==> config.mk <==
export PLATFORM = asap7
export DESIGN_NAME = combination_lock_param
export DESIGN_NICKNAME = d
export VERILOG_FILES = /design/src/rtl/combination_lock_pkg.sv /design/src/rtl/button_edge_detect.sv /design/src/rtl/combination_lock_param.sv
export SDC_FILE = /design/constraint.sdc
export NUM_CORES = 1
export LEC_CHECK = 0
export BUFFER_PORTS_ARGS = -buffer_cell BUFx2_ASAP7_75t_R
export CORE_ASPECT_RATIO = 1.25
export CORE_MARGIN = 1
export CORE_UTILIZATION = 30
export CORNER = BC
export DETAILED_ROUTE_END_ITERATION = 10
export PLACE_DENSITY_LB_ADDON = 0.2
export SYNTH_ARGS = -nofsm -noshare
export SYNTH_HDL_FRONTEND = slang
export SYNTH_SLANG_ARGS = --single-unit
==> constraint.sdc <==
# times in ps, capacitances in fF
create_clock -name Clk -period 380 [get_ports Clk]
set_clock_uncertainty 10 [all_clocks]
set_input_delay 19 -clock Clk [delete_from_list [all_inputs] [get_ports Clk]]
set_output_delay 19 -clock Clk [all_outputs]
set_load 1 [all_outputs]
==> src/rtl/combination_lock_pkg.sv <==
// Shared definitions for the combination lock: state encodings and the
// helper that extracts one digit from a packed code word.
package combination_lock_pkg;

  typedef enum logic [1:0] {
    S_ENTRY    = 2'b00,
    S_UNLOCKED = 2'b01,
    S_PROGRAM  = 2'b10,
    S_LOCKOUT  = 2'b11
  } state_t;

  localparam int unsigned CODE_MAX_W = 256;

  // Returns digit idx (dw bits wide, zero-extended) of a packed code word.
  function automatic logic [31:0] digit_slice(input logic [CODE_MAX_W-1:0] code,
                                              input int unsigned idx,
                                              input int unsigned dw);
    logic [CODE_MAX_W-1:0] sh;
    sh = code >> (idx * dw);
    return sh[31:0] & ~(32'hFFFF_FFFF << dw);
  endfunction

endpackage

==> src/rtl/button_edge_detect.sv <==
// Rising-edge detector for a Clk-synchronous key level. History resets to 1
// so a key already held when reset releases does not count as a press.
module button_edge_detect (
  input  logic Clk,
  input  logic Reset_n,
  input  logic in,
  output logic pulse
);

  logic prev_q;
  logic prev_d;

  assign prev_d = in;
  assign pulse  = in & ~prev_q;

  always_ff @(posedge Clk or negedge Reset_n) begin
    if (!Reset_n) prev_q <= 1'b1;
    else          prev_q <= prev_d;
  end

endmodule

==> src/rtl/combination_lock_param.sv <==
// Sequential combination lock with programmable code, wrong-attempt lockout
// and auto-relock timeout. One digit is taken per Enter press.
module combination_lock_param
  import combination_lock_pkg::*;
#(
  parameter int SEQ_LEN        = 3,
  parameter int DIGIT_W        = 4,
  parameter logic [SEQ_LEN*DIGIT_W-1:0] DEFAULT_CODE = 12'h97D,
  parameter int MAX_FAILS      = 3,
  parameter int UNLOCK_CYCLES  = 20,
  parameter int LOCKOUT_CYCLES = 50,
  parameter int LOCK_W         = 4
) (
  input  logic                           Clk,
  input  logic                           Reset_n,
  input  logic                           Enter,
  input  logic [DIGIT_W-1:0]             Digit,
  input  logic                           Prog,
  input  logic                           Relock,
  output logic [1:0]                     state,
  output logic [LOCK_W-1:0]              Lock,
  output logic                           Lockout,
  output logic [$clog2(SEQ_LEN+1)-1:0]   DigitIdx,
  output logic [$clog2(MAX_FAILS+1)-1:0] FailCnt
);

  localparam int CW   = SEQ_LEN * DIGIT_W;
  localparam int IW   = $clog2(SEQ_LEN + 1);
  localparam int FW   = $clog2(MAX_FAILS + 1);
  localparam int TMAX = (UNLOCK_CYCLES > LOCKOUT_CYCLES) ? UNLOCK_CYCLES : LOCKOUT_CYCLES;
  localparam int TW   = (TMAX > 1) ? $clog2(TMAX) : 1;
  localparam logic [IW-1:0] LAST_IDX = IW'(SEQ_LEN - 1);

  state_t          state_q, state_d;
  logic [CW-1:0]   code_q, code_d;
  logic [CW-1:0]   shadow_q, shadow_d;
  logic [IW-1:0]   idx_q, idx_d;
  logic [FW-1:0]   fail_q, fail_d;
  logic [TW-1:0]   tmr_q, tmr_d;
  logic            mis_q, mis_d;

  logic               press;
  logic [DIGIT_W-1:0] code_dig;
  logic               digit_ne;
  logic [TW-1:0]      tmr_inc;
  logic               unlock_to;

  button_edge_detect u_edge (
    .Clk     (Clk),
    .Reset_n (Reset_n),
    .in      (Enter),
    .pulse   (press)
  );

  assign code_dig  = DIGIT_W'(digit_slice(CODE_MAX_W'(code_q), 32'(idx_q), DIGIT_W));
  assign digit_ne  = (Digit != code_dig);
  assign tmr_inc   = (tmr_q == '1) ? tmr_q : tmr_q + TW'(1);
  assign unlock_to = (tmr_q == TW'(UNLOCK_CYCLES - 1));

  always_comb begin
    state_d  = state_q;
    code_d   = code_q;
    shadow_d = shadow_q;
    idx_d    = idx_q;
    fail_d   = fail_q;
    tmr_d    = tmr_q;
    mis_d    = mis_q;
    case (state_q)
      S_ENTRY: begin
        if (press) begin
          if (idx_q == LAST_IDX) begin
            // All digits are taken before judging, so timing leaks nothing.
            if (mis_q || digit_ne) begin
              fail_d = fail_q + FW'(1);
              if (fail_q == FW'(MAX_FAILS - 1)) state_d = S_LOCKOUT;
            end else begin
              fail_d  = '0;
              state_d = S_UNLOCKED;
            end
            idx_d = '0;
            mis_d = 1'b0;
            tmr_d = '0;
          end else begin
            idx_d = idx_q + IW'(1);
            mis_d = mis_q | digit_ne;
          end
        end
      end
      S_UNLOCKED: begin
        tmr_d = tmr_inc;
        if (Relock || unlock_to) state_d = S_ENTRY;
        else if (press && Prog)  state_d = S_PROGRAM;
      end
      S_PROGRAM: begin
        tmr_d = tmr_inc;
        if (Relock || unlock_to) begin
          state_d = S_ENTRY;
        end else if (press) begin
          for (int i = 0; i < SEQ_LEN; i++)
            if (idx_q == IW'(i)) shadow_d[i*DIGIT_W +: DIGIT_W] = Digit;
          if (idx_q == LAST_IDX) begin
            code_d  = shadow_d;
            state_d = S_ENTRY;
          end else begin
            idx_d = idx_q + IW'(1);
          end
        end
      end
      default: begin
        tmr_d = tmr_inc;
        if (tmr_q == TW'(LOCKOUT_CYCLES - 1)) begin
          state_d = S_ENTRY;
          fail_d  = '0;
        end
      end
    endcase
    if (state_d != state_q) begin
      idx_d = '0;
      mis_d = 1'b0;
      tmr_d = '0;
    end
  end

  always_ff @(posedge Clk or negedge Reset_n) begin
    if (!Reset_n) begin
      state_q  <= S_ENTRY;
      code_q   <= DEFAULT_CODE;
      shadow_q <= DEFAULT_CODE;
      idx_q    <= '0;
      fail_q   <= '0;
      tmr_q    <= '0;
      mis_q    <= 1'b0;
    end else begin
      state_q  <= state_d;
      code_q   <= code_d;
      shadow_q <= shadow_d;
      idx_q    <= idx_d;
      fail_q   <= fail_d;
      tmr_q    <= tmr_d;
      mis_q    <= mis_d;
    end
  end

  assign state    = state_q;
  assign Lock     = (state_q == S_UNLOCKED) ? '1 : '0;
  assign Lockout  = (state_q == S_LOCKOUT);
  assign DigitIdx = idx_q;
  assign FailCnt  = fail_q;

endmodule

==> asap7_excerpts/config.mk <==
# From asap7/config.mk (excerpt)
# A value set with ?= is a default, which the design's own settings replace.
export DONT_USE_CELLS          = *x1p*_ASAP7* *xp*_ASAP7*
export DONT_USE_CELLS          += SDF* ICG*
export IO_PLACER_H             ?= M4
export IO_PLACER_V             ?= M5
export PLACE_DENSITY ?= 0.60
export MIN_ROUTING_LAYER       ?= M2
export MIN_CLK_ROUTING_LAYER   ?= M4
export MAX_ROUTING_LAYER       ?= M7
==> asap7_excerpts/tech.lef <==
# From asap7/lef/asap7_tech_1x_201209.lef (excerpt)
LAYER M1
  TYPE ROUTING ;
  DIRECTION VERTICAL ;
  PITCH 0.036 ;
  WIDTH 0.018 ;
END M1
LAYER M2
  TYPE ROUTING ;
  DIRECTION HORIZONTAL ;
  WIDTH 0.018 ;
  PITCH 0.045 0.036 ;
END M2
LAYER M3
  TYPE ROUTING ;
  DIRECTION VERTICAL ;
  PITCH 0.036 ;
  WIDTH 0.018 ;
END M3
LAYER M4
  TYPE ROUTING ;
  DIRECTION HORIZONTAL ;
  PITCH 0.048 ;
  WIDTH 0.024 ;
END M4
LAYER M5
  TYPE ROUTING ;
  DIRECTION VERTICAL ;
  PITCH 0.048 ;
  WIDTH 0.024 ;
END M5
LAYER M6
  TYPE ROUTING ;
  DIRECTION HORIZONTAL ;
  PITCH 0.064 ;
  WIDTH 0.032 ;
END M6
LAYER M7
  TYPE ROUTING ;
  DIRECTION VERTICAL ;
  PITCH 0.064 ;
  WIDTH 0.032 ;
  TYPE ROUTING ;
  DIRECTION VERTICAL ;
END M7
# From asap7/lef/asap7sc7p5t_28_R_1x_220121a.lef (excerpt)
SITE asap7sc7p5t
  CLASS CORE ;
  SIZE 0.054 BY 0.270 ;
END asap7sc7p5t
==> asap7_excerpts/setRC.tcl <==
# From asap7/setRC.tcl (excerpt)
# kohm/um and fF/um, for estimates until the routed wires are extracted.
set_layer_rc -layer M2 -resistance 4.62311E-02 -capacitance 1.84542E-01
set_layer_rc -layer M3 -resistance 3.63251E-02 -capacitance 1.53955E-01
set_layer_rc -layer M4 -resistance 2.03083E-02 -capacitance 1.89434E-01
set_layer_rc -layer M5 -resistance 1.93005E-02 -capacitance 1.71593E-01
set_layer_rc -layer M6 -resistance 1.18619E-02 -capacitance 1.76146E-01
set_layer_rc -layer M7 -resistance 1.25311E-02 -capacitance 1.47030E-01
set_wire_rc -signal -resistance 3.23151E-02 -capacitance 1.73323E-01
set_wire_rc -clock -resistance 5.13971E-02 -capacitance 1.44549E-01
==> asap7_excerpts/cells.lib <==
/* Parts of the Liberty data used for synthesis and timing (excerpt, values as in the source). It
   holds, for a selection of cell families, the type with the most total area after synthesis of the
   first run. It also covers part of the worst setup path after synthesis of the first run. Delay
   tables are given for some arcs of that path, cut to the rows and columns near its slews and
   loads. Of an arc's conditions, only those that set its delay on the path are kept. The other
   tables are samples, cut to their first index points. All files have the units and conditions of
   the first. Everything else is left out. */
/* asap7/lib/NLDM/asap7sc7p5t_AO_RVT_FF_nldm_211120.lib.gz */
library (asap7sc7p5t_AO_RVT_FF_nldm_211120) {
  delay_model : table_lookup;
  capacitive_load_unit (1,ff);
  leakage_power_unit : "1pW";
  time_unit : "1ps";
  voltage_unit : "1V";
  nom_temperature : 0;
  nom_voltage : 0.77;
  operating_conditions (PVT_0P77V_0C) {
    process : 1;
    temperature : 0;
    voltage : 0.77;
  }
  lu_table_template (delay_template_7x7_x1) {
    variable_1 : input_net_transition;
    variable_2 : total_output_net_capacitance;
  }
  cell (AO22x2_ASAP7_75t_R) {
    area : 0.1458;
    pin (Y) {
      direction : output;
      function : "(A1 * A2) + (B1 * B2)";
      timing () {
        related_pin : "A1";
        timing_sense : positive_unate;
        timing_type : combinational;
        when : "(A2 * !B1 * B2)";
        cell_fall (delay_template_7x7_x1) {
          index_1 ("10, 20, 40, 80");
          index_2 ("1.44, 2.88");
          values ( \
            "20.4851, 23.0112", \
            "22.8872, 25.4005", \
            "26.8614, 29.446", \
            "32.8339, 35.5281" \
          );
        }
      }
    }
    pin (A1) {
      direction : input;
      capacitance : 0.572704;
      rise_capacitance : 0.572704;
      fall_capacitance : 0.572347;
    }
    pin (A2) {
      direction : input;
      capacitance : 0.622443;
      rise_capacitance : 0.615006;
      fall_capacitance : 0.622443;
    }
    pin (B1) {
      direction : input;
      capacitance : 0.609381;
      rise_capacitance : 0.609381;
      fall_capacitance : 0.601837;
    }
    pin (B2) {
      direction : input;
      capacitance : 0.648766;
      rise_capacitance : 0.648766;
      fall_capacitance : 0.64873;
    }
  }
}
/* asap7/lib/NLDM/asap7sc7p5t_INVBUF_RVT_FF_nldm_220122.lib.gz */
library (asap7sc7p5t_INVBUF_RVT_FF_nldm_211120) {
  lu_table_template (delay_template_7x7_x1) {
    variable_1 : input_net_transition;
    variable_2 : total_output_net_capacitance;
  }
  cell (BUFx6f_ASAP7_75t_R) {
    area : 0.1458;
    pin (Y) {
      direction : output;
      function : "A";
      timing () {
        related_pin : "A";
        timing_sense : positive_unate;
        timing_type : combinational;
        cell_fall (delay_template_7x7_x1) {
          index_1 ("10, 20, 40");
          index_2 ("11.52, 23.04, 46.08");
          values ( \
            "17.745, 22.5971, 31.841", \
            "20.795, 25.6444, 34.9128", \
            "25.426, 30.38, 39.6808" \
          );
        }
      }
    }
    pin (A) {
      direction : input;
      capacitance : 1.33316;
      rise_capacitance : 1.33316;
      fall_capacitance : 1.32962;
    }
  }
}
/* asap7/lib/NLDM/asap7sc7p5t_OA_RVT_FF_nldm_211120.lib.gz */
library (asap7sc7p5t_OA_RVT_FF_nldm_211120) {
  lu_table_template (delay_template_7x7_x1) {
    variable_1 : input_net_transition;
    variable_2 : total_output_net_capacitance;
  }
  cell (OA211x2_ASAP7_75t_R) {
    area : 0.11664;
    pin (Y) {
      direction : output;
      function : "(A1 * B * C) + (A2 * B * C)";
      timing () {
        related_pin : "B";
        timing_sense : positive_unate;
        timing_type : combinational;
        when : "(A1 * A2 * C)";
        cell_fall (delay_template_7x7_x1) {
          index_1 ("5, 10");
          index_2 ("1.44, 2.88");
          values ( \
            "25.5709, 28.4498", \
            "27.1545, 30.0301" \
          );
        }
      }
    }
    pin (A1) {
      direction : input;
      capacitance : 0.541166;
      rise_capacitance : 0.536639;
      fall_capacitance : 0.541166;
    }
    pin (A2) {
      direction : input;
      capacitance : 0.570419;
      rise_capacitance : 0.570067;
      fall_capacitance : 0.570419;
    }
    pin (B) {
      direction : input;
      capacitance : 0.437017;
      rise_capacitance : 0.437017;
      fall_capacitance : 0.430291;
    }
    pin (C) {
      direction : input;
      capacitance : 0.447261;
      rise_capacitance : 0.447261;
      fall_capacitance : 0.439142;
    }
  }
  cell (OA21x2_ASAP7_75t_R) {
    area : 0.10206;
    leakage_power () {
      value : 118.393;
    }
    pin (Y) {
      direction : output;
      function : "(A1 * B) + (A2 * B)";
    }
    pin (A1) {
      direction : input;
      capacitance : 0.618357;
      rise_capacitance : 0.61012;
      fall_capacitance : 0.618357;
    }
    pin (A2) {
      direction : input;
      capacitance : 0.64849;
      rise_capacitance : 0.64849;
      fall_capacitance : 0.648421;
    }
    pin (B) {
      direction : input;
      capacitance : 0.636321;
      rise_capacitance : 0.636321;
      fall_capacitance : 0.629252;
    }
  }
}
/* asap7/lib/NLDM/asap7sc7p5t_SIMPLE_RVT_FF_nldm_211120.lib.gz */
library (asap7sc7p5t_SIMPLE_RVT_FF_nldm_250407) {
  power_lut_template (power_template_7x7) {
    variable_1 : input_transition_time;
    variable_2 : total_output_net_capacitance;
  }
  cell (AND2x2_ASAP7_75t_R) {
    area : 0.08748;
    cell_leakage_power : 91.3895;
    leakage_power () {
      value : 91.3895;
    }
    pin (Y) {
      direction : output;
      function : "(A * B)";
    }
    pin (A) {
      direction : input;
      capacitance : 0.565527;
      rise_capacitance : 0.565527;
      fall_capacitance : 0.554236;
    }
    pin (B) {
      direction : input;
      capacitance : 0.577011;
      rise_capacitance : 0.576139;
      fall_capacitance : 0.577011;
    }
  }
  cell (NAND2x1_ASAP7_75t_R) {
    area : 0.08748;
    cell_leakage_power : 73.0228;
    leakage_power () {
      value : 73.0228;
    }
    pin (Y) {
      direction : output;
      function : "(!A) + (!B)";
      internal_power () {
        related_pin : "B";
        rise_power (power_template_7x7) {
          index_1 ("5, 10, 20");
          index_2 ("0.72, 1.44, 2.88");
          values ( \
            "0.258992, 0.283162, 0.305277", \
            "0.236216, 0.257186, 0.281577", \
            "0.228164, 0.240709, 0.257539" \
          );
        }
      }
    }
    pin (A) {
      direction : input;
      capacitance : 1.07898;
      rise_capacitance : 1.07898;
      fall_capacitance : 1.04531;
    }
    pin (B) {
      direction : input;
      capacitance : 1.08055;
      rise_capacitance : 1.07894;
      fall_capacitance : 1.08055;
    }
  }
  cell (NOR2x1_ASAP7_75t_R) {
    area : 0.08748;
    cell_leakage_power : 45.8729;
    leakage_power () {
      value : 45.8729;
    }
    pin (Y) {
      direction : output;
      function : "(!A * !B)";
    }
    pin (A) {
      direction : input;
      capacitance : 1.08944;
      rise_capacitance : 1.05275;
      fall_capacitance : 1.08944;
    }
    pin (B) {
      direction : input;
      capacitance : 1.10419;
      rise_capacitance : 1.10419;
      fall_capacitance : 1.10223;
    }
  }
}
/* asap7/lib/NLDM/asap7sc7p5t_SEQ_RVT_FF_nldm_220123.lib */
library (asap7sc7p5t_SEQ_RVT_FF_nldm_220123) {
  lu_table_template (delay_template_7x7) {
    variable_1 : input_net_transition;
    variable_2 : total_output_net_capacitance;
  }
  power_lut_template (passive_power_template_7x1) {
    variable_1 : input_transition_time;
  }
  cell (DFFASRHQNx1_ASAP7_75t_R) {
    area : 0.37908;
    leakage_power () {
      value : 190.671;
    }
    pin (QN) {
      direction : output;
      function : "IQN";
      timing () {
        related_pin : "CLK";
        timing_sense : non_unate;
        timing_type : rising_edge;
        cell_rise (delay_template_7x7) {
          index_1 ("5, 10, 20");
          index_2 ("1.44, 2.88");
          values ( \
            "40.4758, 46.3054", \
            "42.001, 47.8334", \
            "44.7092, 50.5411" \
          );
        }
      }
    }
    pin (CLK) {
      direction : input;
      capacitance : 0.503152;
      rise_capacitance : 0.503152;
      fall_capacitance : 0.502958;
      internal_power () {
        when : "(!D * !RESETN * !SETN * !QN)";
        rise_power (passive_power_template_7x1) {
          index_1 ("5, 10, 20");
          values ( \
            "0.3345, 0.32966, 0.324972" \
          );
        }
      }
    }
    pin (D) {
      direction : input;
      capacitance : 0.623429;
      rise_capacitance : 0.623429;
      fall_capacitance : 0.620511;
    }
    pin (RESETN) {
      direction : input;
      capacitance : 0.802909;
      rise_capacitance : 0.802909;
      fall_capacitance : 0.800303;
    }
    pin (SETN) {
      direction : input;
      capacitance : 1.16446;
      rise_capacitance : 1.16211;
      fall_capacitance : 1.16446;
    }
    ff (IQN,IQNN) {
      clear : "!SETN";
      clocked_on : "CLK";
      next_state : "!D";
      preset : "!RESETN";
    }
  }
}
==> The excerpt's cells in the synthesized netlist of the first run <==
{ "synth_cells_by_type": {"columns": ["lib_cell", "count", "total_area_um2"], "rows": [
  ["DFFASRHQNx1", 34, 12.889],
  ["NAND2x1", 28, 2.449],
  ["OA21x2", 21, 2.143],
  ["AND2x2", 12, 1.050],
  ["NOR2x1", 12, 1.050],
  ["BUFx6f", 3, 0.437],
  ["OA211x2", 3, 0.350],
  ["AO22x2", 1, 0.146],
  ["types not in the excerpt (28)", 110, 11.008],
  ["total", 224, 31.522]
]} }

==> Worst setup path after synthesis of the first run, arc by arc <==
OpenSTA, ideal clock, no wires.
{ "synth_path_start": {"path_kind": "register to register", "launch_clock_arrival_ps": 0.0} }
{ "synth_path_arcs": {"columns": ["lib_cell", "pins", "edge_in_out", "in_slew_ps", "load_cap_fF", "arc_delay_ps"], "rows": [
  ["DFFASRHQNx1", "CLK -> QN", "rise -> rise", 0.0, 2.65, 43.9],
  ["BUFx6f", "A -> Y", "rise -> rise", 26.0, 9.44, 19.9],
  ["NAND2x2", "B -> Y", "rise -> fall", 13.3, 1.81, 7.3],
  ["OA211x2", "B -> Y", "fall -> fall", 9.6, 0.99, 26.1],
  ["OA221x2", "B2 -> Y", "fall -> fall", 10.1, 0.56, 22.5],
  ["OR5x2", "E -> Y", "fall -> fall", 7.8, 4.80, 46.6],
  ["AO22x2", "A1 -> Y", "fall -> fall", 23.1, 1.12, 23.0],
  ["AO221x1", "A2 -> Y", "fall -> fall", 7.8, 1.33, 23.8],
  ["BUFx6f", "A -> Y", "fall -> fall", 11.8, 15.23, 19.9],
  ["OAI22x1", "B1 -> Y", "fall -> rise", 16.4, 0.62, 11.3]
]} }
{ "synth_path_end": {"arrival_ps": 244.3, "required_ps": 354.6, "slack_ps": 110.4} }

==> impl_metrics.ini, run 1 <==
[clock_tree]
clock_latency_ps = 41
hold_buffers = 12
clock-root-buffer = BUFx4
cts_sinks = 34
htreeDepth = 2
cts_buffer_depth = 2
numCtsBuffers = 5
ctsResizeCount = 0
cts_tree = built
clk_pin_slew_ps = 16
cts_setup_buffers = 0

[cells_and_area]
seq_area_sq_um = 12.89
n_antenna_cell = 0
nets = 292
fillCellCount = 524
drive_above_1_share = 0.3451
area_delta_synth_final_pct = 19.10
multi_input_area_sq_um = 16.20

[floorplanning]
start_util = 0.3046
fp.dieH_um = 13.46
die_w_um = 11.17
coreArea_sq_um = 103.5
io_pins = 20
dieArea_sq_um = 150.3
rows = 42

[routing]
via_per_inst = 5.799
wl_per_cell_um = 1.660
antenna_left = 0
vias = 2134
firstDrtPassIters = 3
drc = 0
drtIter0Drc = 52
drt-total-wl_um = 611

[yosys]
synth_common_cells = 34 x DFFASRHQNx1, 28 x NAND2x1, 22 x INVx1
syn_inst = 224
yosysMostFrequentCell = DFFASRHQNx1
synth_area_leaders = DFFASRHQNx1 41%, NAND2x1 7.8%, OA21x2 6.8%, AND2x2 3.3%, NOR2x1 3.3%
ys.flop_type = DFFASRHQNx1
async_flop_share = 1.000
syn_area_per_cell_sq_um = 0.1407
ys_seq_area_frac = 0.4089
yosys_register_bits = 34
synth.largest_area_cell = DFFASRHQNx1
syn_area_sq_um = 31.52
synth_warnings = 1
synth_cell_types = 36
synth_top_area_frac = 0.4089

[grt]
grt-ovfl-total = 0
grt_max_degree = 35
track_usage = 0.05214
grt_pass1_wl_um = 996
grt_pass1_vias = 2079

[worst_setup_path]
start_kind = register
r2r.worst_path.cells = 8
crit_type = register to register
r2r-end = tmr_q[1]$_DFFE_PN0P_
end_kind = register
critPathMaxFanout = 20
required_ps = 396
arrival_ps = 340
crit_start = DigitIdx[1]$_DFFE_PN0P_
r2r_slack_ps = 55
crit_end = tmr_q[1]$_DFFE_PN0P_
rr_startpoint = DigitIdx[1]$_DFFE_PN0P_

[power]
clockPowerShare = 0.243
power_frac_seq = 0.355
power_frac_comb = 0.402
p_leak_nw = 19.02
p_per_area_mw_per_mm2 = 12050
internal-power_mw = 0.2818
ir_worst_vdd_mv = 2.575
p_sw_mw = 0.1707
p_sw_frac = 0.3773
power_mw = 0.4526

[timing]
hold_viol = 0
setup_violations = 0
slew_headroom = 0.5876
final_max_slew_viol_count = 0
fin_setup_tns_ps = 0
rsz0062_at_grt = no
max_freq_mhz = 3082
finalCritPeriodShare = 0.8540
min_period_ps = 324.5
layout_setup_ws_ps = 55.48
tightest_slew_ps = 132.0

[run_status]
status = finished clean

[placement]
numPortBuffers = 19
post-place-ws_ps = 58.22
gp_congestion = 0.5389
dp_hpwl_um = 449.8

[job]
cap_violations = 0

[worst_hold_path]
holdCritPathClass = input port to async pin
[cells by family after synthesis]
logic type | Yosys count | synth area share
and+or+nand+nor | 89 | 0.2687
AOI/OAI and AO/OA | 61 | 0.2401
buffers and inverters | 38 | 0.07586
DFF | 34 | 0.4089
xor gates and xnor gates | 1 | 0.005088
other | 1 | 0.001388
[layer usage]
metal  vias to the layer above  part of all wire  track usage  wire length, um
M7                           -                 0            0                0
M6                           0                 0            0                0
M5                           0             0.020      0.01242               12
M4                          12             0.046      0.01596               28
M3                          57              0.52       0.1095              317
M2                        1217              0.41       0.1148              253
M1                         848                 -            -                -
[worst max-delay path, cell delays in order, from the launching register on]
cell	delay (ps)
DFFASRHQNx1	40
BUFx3	31
INVx2	21
OR4x1	30
OA221x2	19
OR5x2	49
AO22x2	24
AO221x1	59
AOI21x1	20
[stage by stage]
stage,instance area (sq um),std cells,util,hold slack [ps]
final,37.54,368,0.3628,1.782
after global routing,37.54,368,0.3628,4.265
after global placement,35.68,348,0.3447,13.44
after floorplan,32.97,257,-,-16.79
after CTS,37.54,368,0.3628,3.193
after detailed placement,35.68,348,0.3447,13.55
[cell usage in the layout, fill, tap and decap left out, types with 8 or more instances in the layout]
cell	count
AND2x2	12
AO21x1	10
BUFx2	32
DFFASRHQNx1	34
INVx1	22
NAND2x1	28
NOR2x1	12
OA21x2	21
OR3x1	8
TIEHIx1	34
[layout make-up]
| class | instances | area share |
|---|---|---|
| Multi-Input combinational cell | 151 | 0.4315 |
| Sequential cell | 34 | 0.3433 |
| Tap cell | 84 | 0.06524 |
| Timing Repair Buffer | 33 | 0.06485 |
| Tie cell | 34 | 0.03961 |
| Inverter | 24 | 0.02913 |
| Clock buffer | 8 | 0.02641 |
[worst min path at each step]
| stage | startpoint | end | cells past startpoint |
|---|---|---|---|
| global placement | Enter | u_edge.prev_q$_DFF_PN1_ | 1 |
| finish | Reset_n | code_q[7]$_DFFE_PN0P_ | 2 |
| floorplan | Reset_n | code_q[0]$_DFFE_PN1P_ | 0 |
| global route | Reset_n | shadow_q[7]$_DFFE_PN0P_ | 2 |
| CTS | Reset_n | shadow_q[7]$_DFFE_PN0P_ | 2 |
| detailed placement | Enter | u_edge.prev_q$_DFF_PN1_ | 1 |
[sequential cells by signal (all words and copies together), names as in the netlist]
name,cells
DigitIdx,2
FailCnt,2
code_q,12
mis_q,1
shadow_q,8
state,2
tmr_q,6
u_edge.prev_q,1
[power by group through the flow]
stage          sequential (mW)  combinational, mW  clock, mW
3_5_place_dp             0.164              0.180          0
3_3_place_gp             0.164              0.179          0
4_1_cts                  0.161              0.183      0.111
6_report                 0.161              0.182      0.110
5_1_grt                  0.163              0.191      0.115
2_1_floorplan            0.151              0.175          0
(Power assumes the default switching activity.)
==> inputs of run 2 (changes only) <==
==> constraint.sdc (replaced) <==
# times in ps, capacitances in fF
create_clock -name Clk -period 360 [get_ports Clk]
set_clock_uncertainty 10 [all_clocks]
set_input_delay 18 -clock Clk [delete_from_list [all_inputs] [get_ports Clk]]
set_output_delay 18 -clock Clk [all_outputs]
set_load 1 [all_outputs]
==> run 2 against run 1 <==
Effect of this change: final cell count stayed put; count of clock-buffer cells in the layout did not move; non-clock buffer count unchanged; hold slack worse by 0.45 ps; via count increased by 1.3%; total power increased by 6.2%; final area grew 0.12%; sequential power rose by 6%; first-iteration DRC count is 25% higher; die area is the same; sequential share of layout area about the same; largest cell class unchanged.
==> impl_metrics.ini, run 2 (synthesis results as in run 1) <==
[floorplanning]
fp.dieH_um = 13.46
die_w_um = 11.17
dieArea_sq_um = 150.3
start_util = 0.3046
io_pins = 20
coreArea_sq_um = 103.5
rows = 42

[cells_and_area]
final_util = 0.3632
drive_above_1_share = 0.3451
layout_common_cells = 34 x DFFASRHQNx1, 34 x TIEHIx1, 31 x BUFx2, 28 x NAND2x1, 22 x INVx1
nets = 292
regMostFlops = code_q
reg_top3 = code_q: 12 flops, shadow_q: 8 flops, tmr_q: 6 flops
area_delta_synth_final_pct = 19.24
largest_reg_flops = 12
fillCellCount = 550
n_antenna_cell = 0
design_area_sq_um = 37.59

[placement]
post-place-ws_ps = 36.77
placed_area_sq_um = 35.68
numPortBuffers = 19
dp_hpwl_um = 442.6
gp_congestion = 0.5157

[routing]
drc = 0
dr_wl_m4_um = 26
drt-total-wl_um = 611
m3_length_um = 320
wl_per_cell_um = 1.660
via_per_inst = 5.872
firstDrtPassIters = 2
antenna_left = 0
drtIter0Drc = 65
drt-m2-wl_um = 252
top_layer = M5
vias = 2161

[grt]
grt-ovfl-total = 0
track_usage = 0.05183
grt_max_degree = 35
grt_pass1_wl_um = 992
grt_pass1_vias = 2078

[run_status]
status = finished clean

[clock_tree]
htreeDepth = 2
cts_buffer_depth = 2
clk_pin_slew_ps = 17
cts_sinks = 34
cts_tree = built
numCtsBuffers = 5
ctsResizeCount = 0
clock-root-buffer = BUFx4
clock_latency_ps = 42

[job]
cap_violations = 0

[timing]
setup_violations = 0
hold_viol = 0
fin_setup_tns_ps = 0
finalCritPeriodShare = 0.9068
max_freq_mhz = 3063
slew_headroom = 0.5854
tightest_slew_ps = 132.7
layout_setup_ws_ps = 33.57
rsz0062_at_grt = no
min_period_ps = 326.4
final_max_slew_viol_count = 0

[worst_setup_path]
critPathMaxFanout = 20
start_kind = register
arrival_ps = 342
crit_type = register to register
r2r.worst_path.cells = 8
required_ps = 376
end_kind = register

[power]
p_leak_nw = 19.06
power_mw = 0.4805
ir_worst_vdd_mv = 2.357
p_per_area_mw_per_mm2 = 12780

[worst_hold_path]
holdCritPathClass = input port to async pin
-- run 2: changes by cell type in the layout (fill, tap and decap cells not counted) --
cell / before / now
BUFx12: 1 / 0
BUFx2: 32 / 31
BUFx8: 1 / 3
-- run 2: area by class of cell --
| cell class | count | area, sq um | area share |
|---|---|---|---|
| Clock buffer | 8 | 1.035 | 0.02754 |
| Inverter | 24 | 1.094 | 0.02909 |
| Multi-Input combinational cell | 151 | 16.20 | 0.4310 |
| Sequential cell | 34 | 12.89 | 0.3429 |
| Tap cell | 84 | 2.449 | 0.06517 |
| Tie cell | 34 | 1.487 | 0.03957 |
| Timing Repair Buffer | 33 | 2.435 | 0.06478 |
-- run 2: per-stage QoR --
step / std cells / hold slack [ps]
floorplan: 257 / -17.79
global placement: 348 / 12.35
detailed placement: 348 / 12.92
CTS: 368 / 3.985
global route: 368 / 4.413
finish: 368 / 1.330
-- run 2: per-layer routing --
layer / GRT usage / vias up
M3: 0.1126 / 56
M6: 0 / 0
M7: 0 / -
M1: - / 848
M2: 0.1113 / 1245
M5: 0.01298 / 0
M4: 0.01353 / 12
-- run 2: critical path: stages (launching register included) --
cell	delay [ps]
DFFASRHQNx1	40
BUFx3	31
INVx2	21
OR4x1	31
OA221x2	19
OR5x2	48
AO22x2	24
AO221x1	60
OAI22x1	21
-- run 2: power breakdown --
part           internal [mW]  switching, mW  total (mW)
clock                 0.0704         0.0475       0.118
combinational         0.0894          0.104       0.193
sequential             0.140         0.0294       0.170
total                  0.300          0.180       0.480
-- run 2: repair_timing --
action	CTS	global route
setup buffers	0	0
hold endpoints to repair	29	0
hold buffers	12	0
-- run 2: final timing paths --
check	end	slack [ps]	startpoint
worst max-delay path	DigitIdx[0]$_DFFE_PN0P_	34	DigitIdx[1]$_DFFE_PN0P_
worst min-delay path	code_q[7]$_DFFE_PN0P_	1	Reset_n
worst max register to register	DigitIdx[0]$_DFFE_PN0P_	34	DigitIdx[1]$_DFFE_PN0P_
worst min register to register	code_q[3]$_DFFE_PN1P_	31	shadow_q[3]$_DFFE_PN1P_
max in group asynchronous	code_q[8]$_DFFE_PN1P_	283	Reset_n
min in group Clk	u_edge.prev_q$_DFF_PN1_	5	Enter
==> inputs of run 3 (changes only) <==
--- a/config.mk
+++ b/config.mk
@@ -10,6 +10,7 @@
 export CORE_MARGIN = 1
 export CORE_UTILIZATION = 30
 export CORNER = BC
+export CTS_CLUSTER_SIZE = 10
 export DETAILED_ROUTE_END_ITERATION = 10
 export PLACE_DENSITY_LB_ADDON = 0.2
 export SYNTH_ARGS = -nofsm -noshare
==> constraint.sdc (replaced) <==
# times in ps, capacitances in fF
create_clock -name Clk -period 400 [get_ports Clk]
set_clock_uncertainty 10 [all_clocks]
set_input_delay 20 -clock Clk [delete_from_list [all_inputs] [get_ports Clk]]
set_output_delay 20 -clock Clk [all_outputs]
set_load 1 [all_outputs]
==> run 3 against run 2 <==
Effect of this change: fmax shrank 1.0%; core utilization is essentially flat; combinational power shrank 11%; sequential share of layout area is essentially flat; critical path depth shrank 2; non-clock buffer count is the same; register-to-register slack gained 37 ps; via count shrank 0.23%.
==> impl_metrics.ini, run 3 (synthesis results as in run 1) <==
[power]
power_frac_seq = 0.357
p_per_area_mw_per_mm2 = 11550
power_mw = 0.4343
internal-power_mw = 0.2716
clockPowerShare = 0.246
ir_worst_vdd_mv = 2.597
power_frac_comb = 0.397
p_sw_frac = 0.3745
p_sw_mw = 0.1626
p_leak_nw = 19.11

[timing]
finalCritPeriodShare = 0.8244
tightest_slew_ps = 127.0
layout_setup_ws_ps = 70.25
setup_violations = 0
max_freq_mhz = 3033
final_max_slew_viol_count = 0
fin_setup_tns_ps = 0
rsz0062_at_grt = no
min_period_ps = 329.8
hold_slack_ps = 0.3413
slew_headroom = 0.6030
hold_viol = 0

[worst_setup_path]
max_stage_delay_ps = 75
rr_startpoint = DigitIdx[0]$_DFFE_PN0P_
r2r-end = tmr_q[1]$_DFFE_PN0P_
end_kind = register
crit_end = tmr_q[1]$_DFFE_PN0P_
r2r.worst_path.cells = 6
arrival_ps = 347
start_kind = register
crit_start = DigitIdx[0]$_DFFE_PN0P_
critPathMaxFanout = 13
r2r_slack_ps = 70
path_cells = OA211x2 > OA221x2 > OR5x2 > AO22x2 > AO221x1 > AOI21x1
required_ps = 418
critPathSlowestCell = DFFASRHQNx1
crit_type = register to register

[cells_and_area]
reg_top3 = code_q: 12 flops, shadow_q: 8 flops, tmr_q: 6 flops
area_delta_synth_final_pct = 19.29
drive_above_1_share = 0.3451
fillCellCount = 547
fin_cells = 368
n_antenna_cell = 0
largest_reg_flops = 12
nets = 292
final_util = 0.3633
regMostFlops = code_q
design_area_sq_um = 37.60
layout_common_cells = 34 x DFFASRHQNx1, 34 x TIEHIx1, 30 x BUFx2, 28 x NAND2x1, 22 x INVx1

[placement]
dp_hpwl_um = 448.9
gp_congestion = 0.5337
place_inst = 349
numPortBuffers = 19
placed_area_sq_um = 35.76
post-place-ws_ps = 73.14

[clock_tree]
clock_latency_ps = 41
clock-root-buffer = BUFx4
cts_tree = built
cts_sinks = 34
hold_buffers = 11
cts_buffer_depth = 2
ctsResizeCount = 0
htreeDepth = 2
cts_setup_buffers = 0
numCtsBuffers = 5
clk_pin_slew_ps = 15

[routing]
firstDrtPassIters = 3
wl_per_cell_um = 1.633
drt-total-wl_um = 601
dr_wl_m4_um = 42
via_per_inst = 5.859
drtIter0Drc = 43
antenna_left = 0
drc = 0
m3_length_um = 306
vias = 2156
drt-m2-wl_um = 240

[grt]
grt_pass1_wl_um = 997
grt_max_degree = 35
track_usage = 0.05189
grt_pass1_vias = 2045
grt-ovfl-total = 0

[floorplanning]
coreArea_sq_um = 103.5
fp.dieH_um = 13.46
die_w_um = 11.17
rows = 42
dieArea_sq_um = 150.3
io_pins = 20
start_util = 0.3046

[worst_hold_path]
holdCritPathClass = input port to register

[run_status]
status = finished clean

[job]
cap_violations = 0
run 3: worst min path at each step:
stage / startpoint / endpoint / slack (ps) / cells past startpoint
after floorplan: Reset_n / code_q[0]$_DFFE_PN1P_ / -16 / 0
after global placement: Enter / u_edge.prev_q$_DFF_PN1_ / 15 / 1
after detailed placement: Enter / u_edge.prev_q$_DFF_PN1_ / 15 / 1
after CTS: Digit[3] / shadow_q[7]$_DFFE_PN0P_ / 0.1 / 3
after global routing: Digit[3] / shadow_q[7]$_DFFE_PN0P_ / 0.2 / 3
final: Digit[3] / shadow_q[3]$_DFFE_PN1P_ / 0.3 / 3
run 3: power groups by stage:
| stage | sequential, mW | clock [mW] | combinational [mW] |
|---|---|---|---|
| 6_report | 0.155 | 0.107 | 0.172 |
| 5_1_grt | 0.157 | 0.113 | 0.181 |
| 4_1_cts | 0.155 | 0.109 | 0.173 |
| 3_5_place_dp | 0.158 | 0 | 0.170 |
| 3_3_place_gp | 0.158 | 0 | 0.170 |
| 2_1_floorplan | 0.144 | 0 | 0.166 |
run 3: worst max-delay path: cells and delay by family, from the launching register on:
kind | cells | cell delay [ps]
simple gates | 1 | 48
flops | 1 | 75
compound gates | 5 | 177
run 3: layout make-up:
class                   instances  area (sq um)  share of cell area
repair buffers                 33         2.449             0.06514
flip-flops and latches         34         12.89              0.3428
clock buffers                   8         1.035             0.02753
well taps                      84         2.449             0.06514
tie cells                      34         1.487             0.03955
multi-input cells             151         16.20              0.4308
inverters                      24         1.094             0.02908
run 3: per-layer routing:
layer,global-route usage,up-vias,share of wire
M1,-,848,-
M2,0.1157,1209,0.40
M3,0.1081,87,0.51
M4,0.01488,12,0.070
M5,0.01298,0,0.018
M6,0,0,0
M7,0,-,0
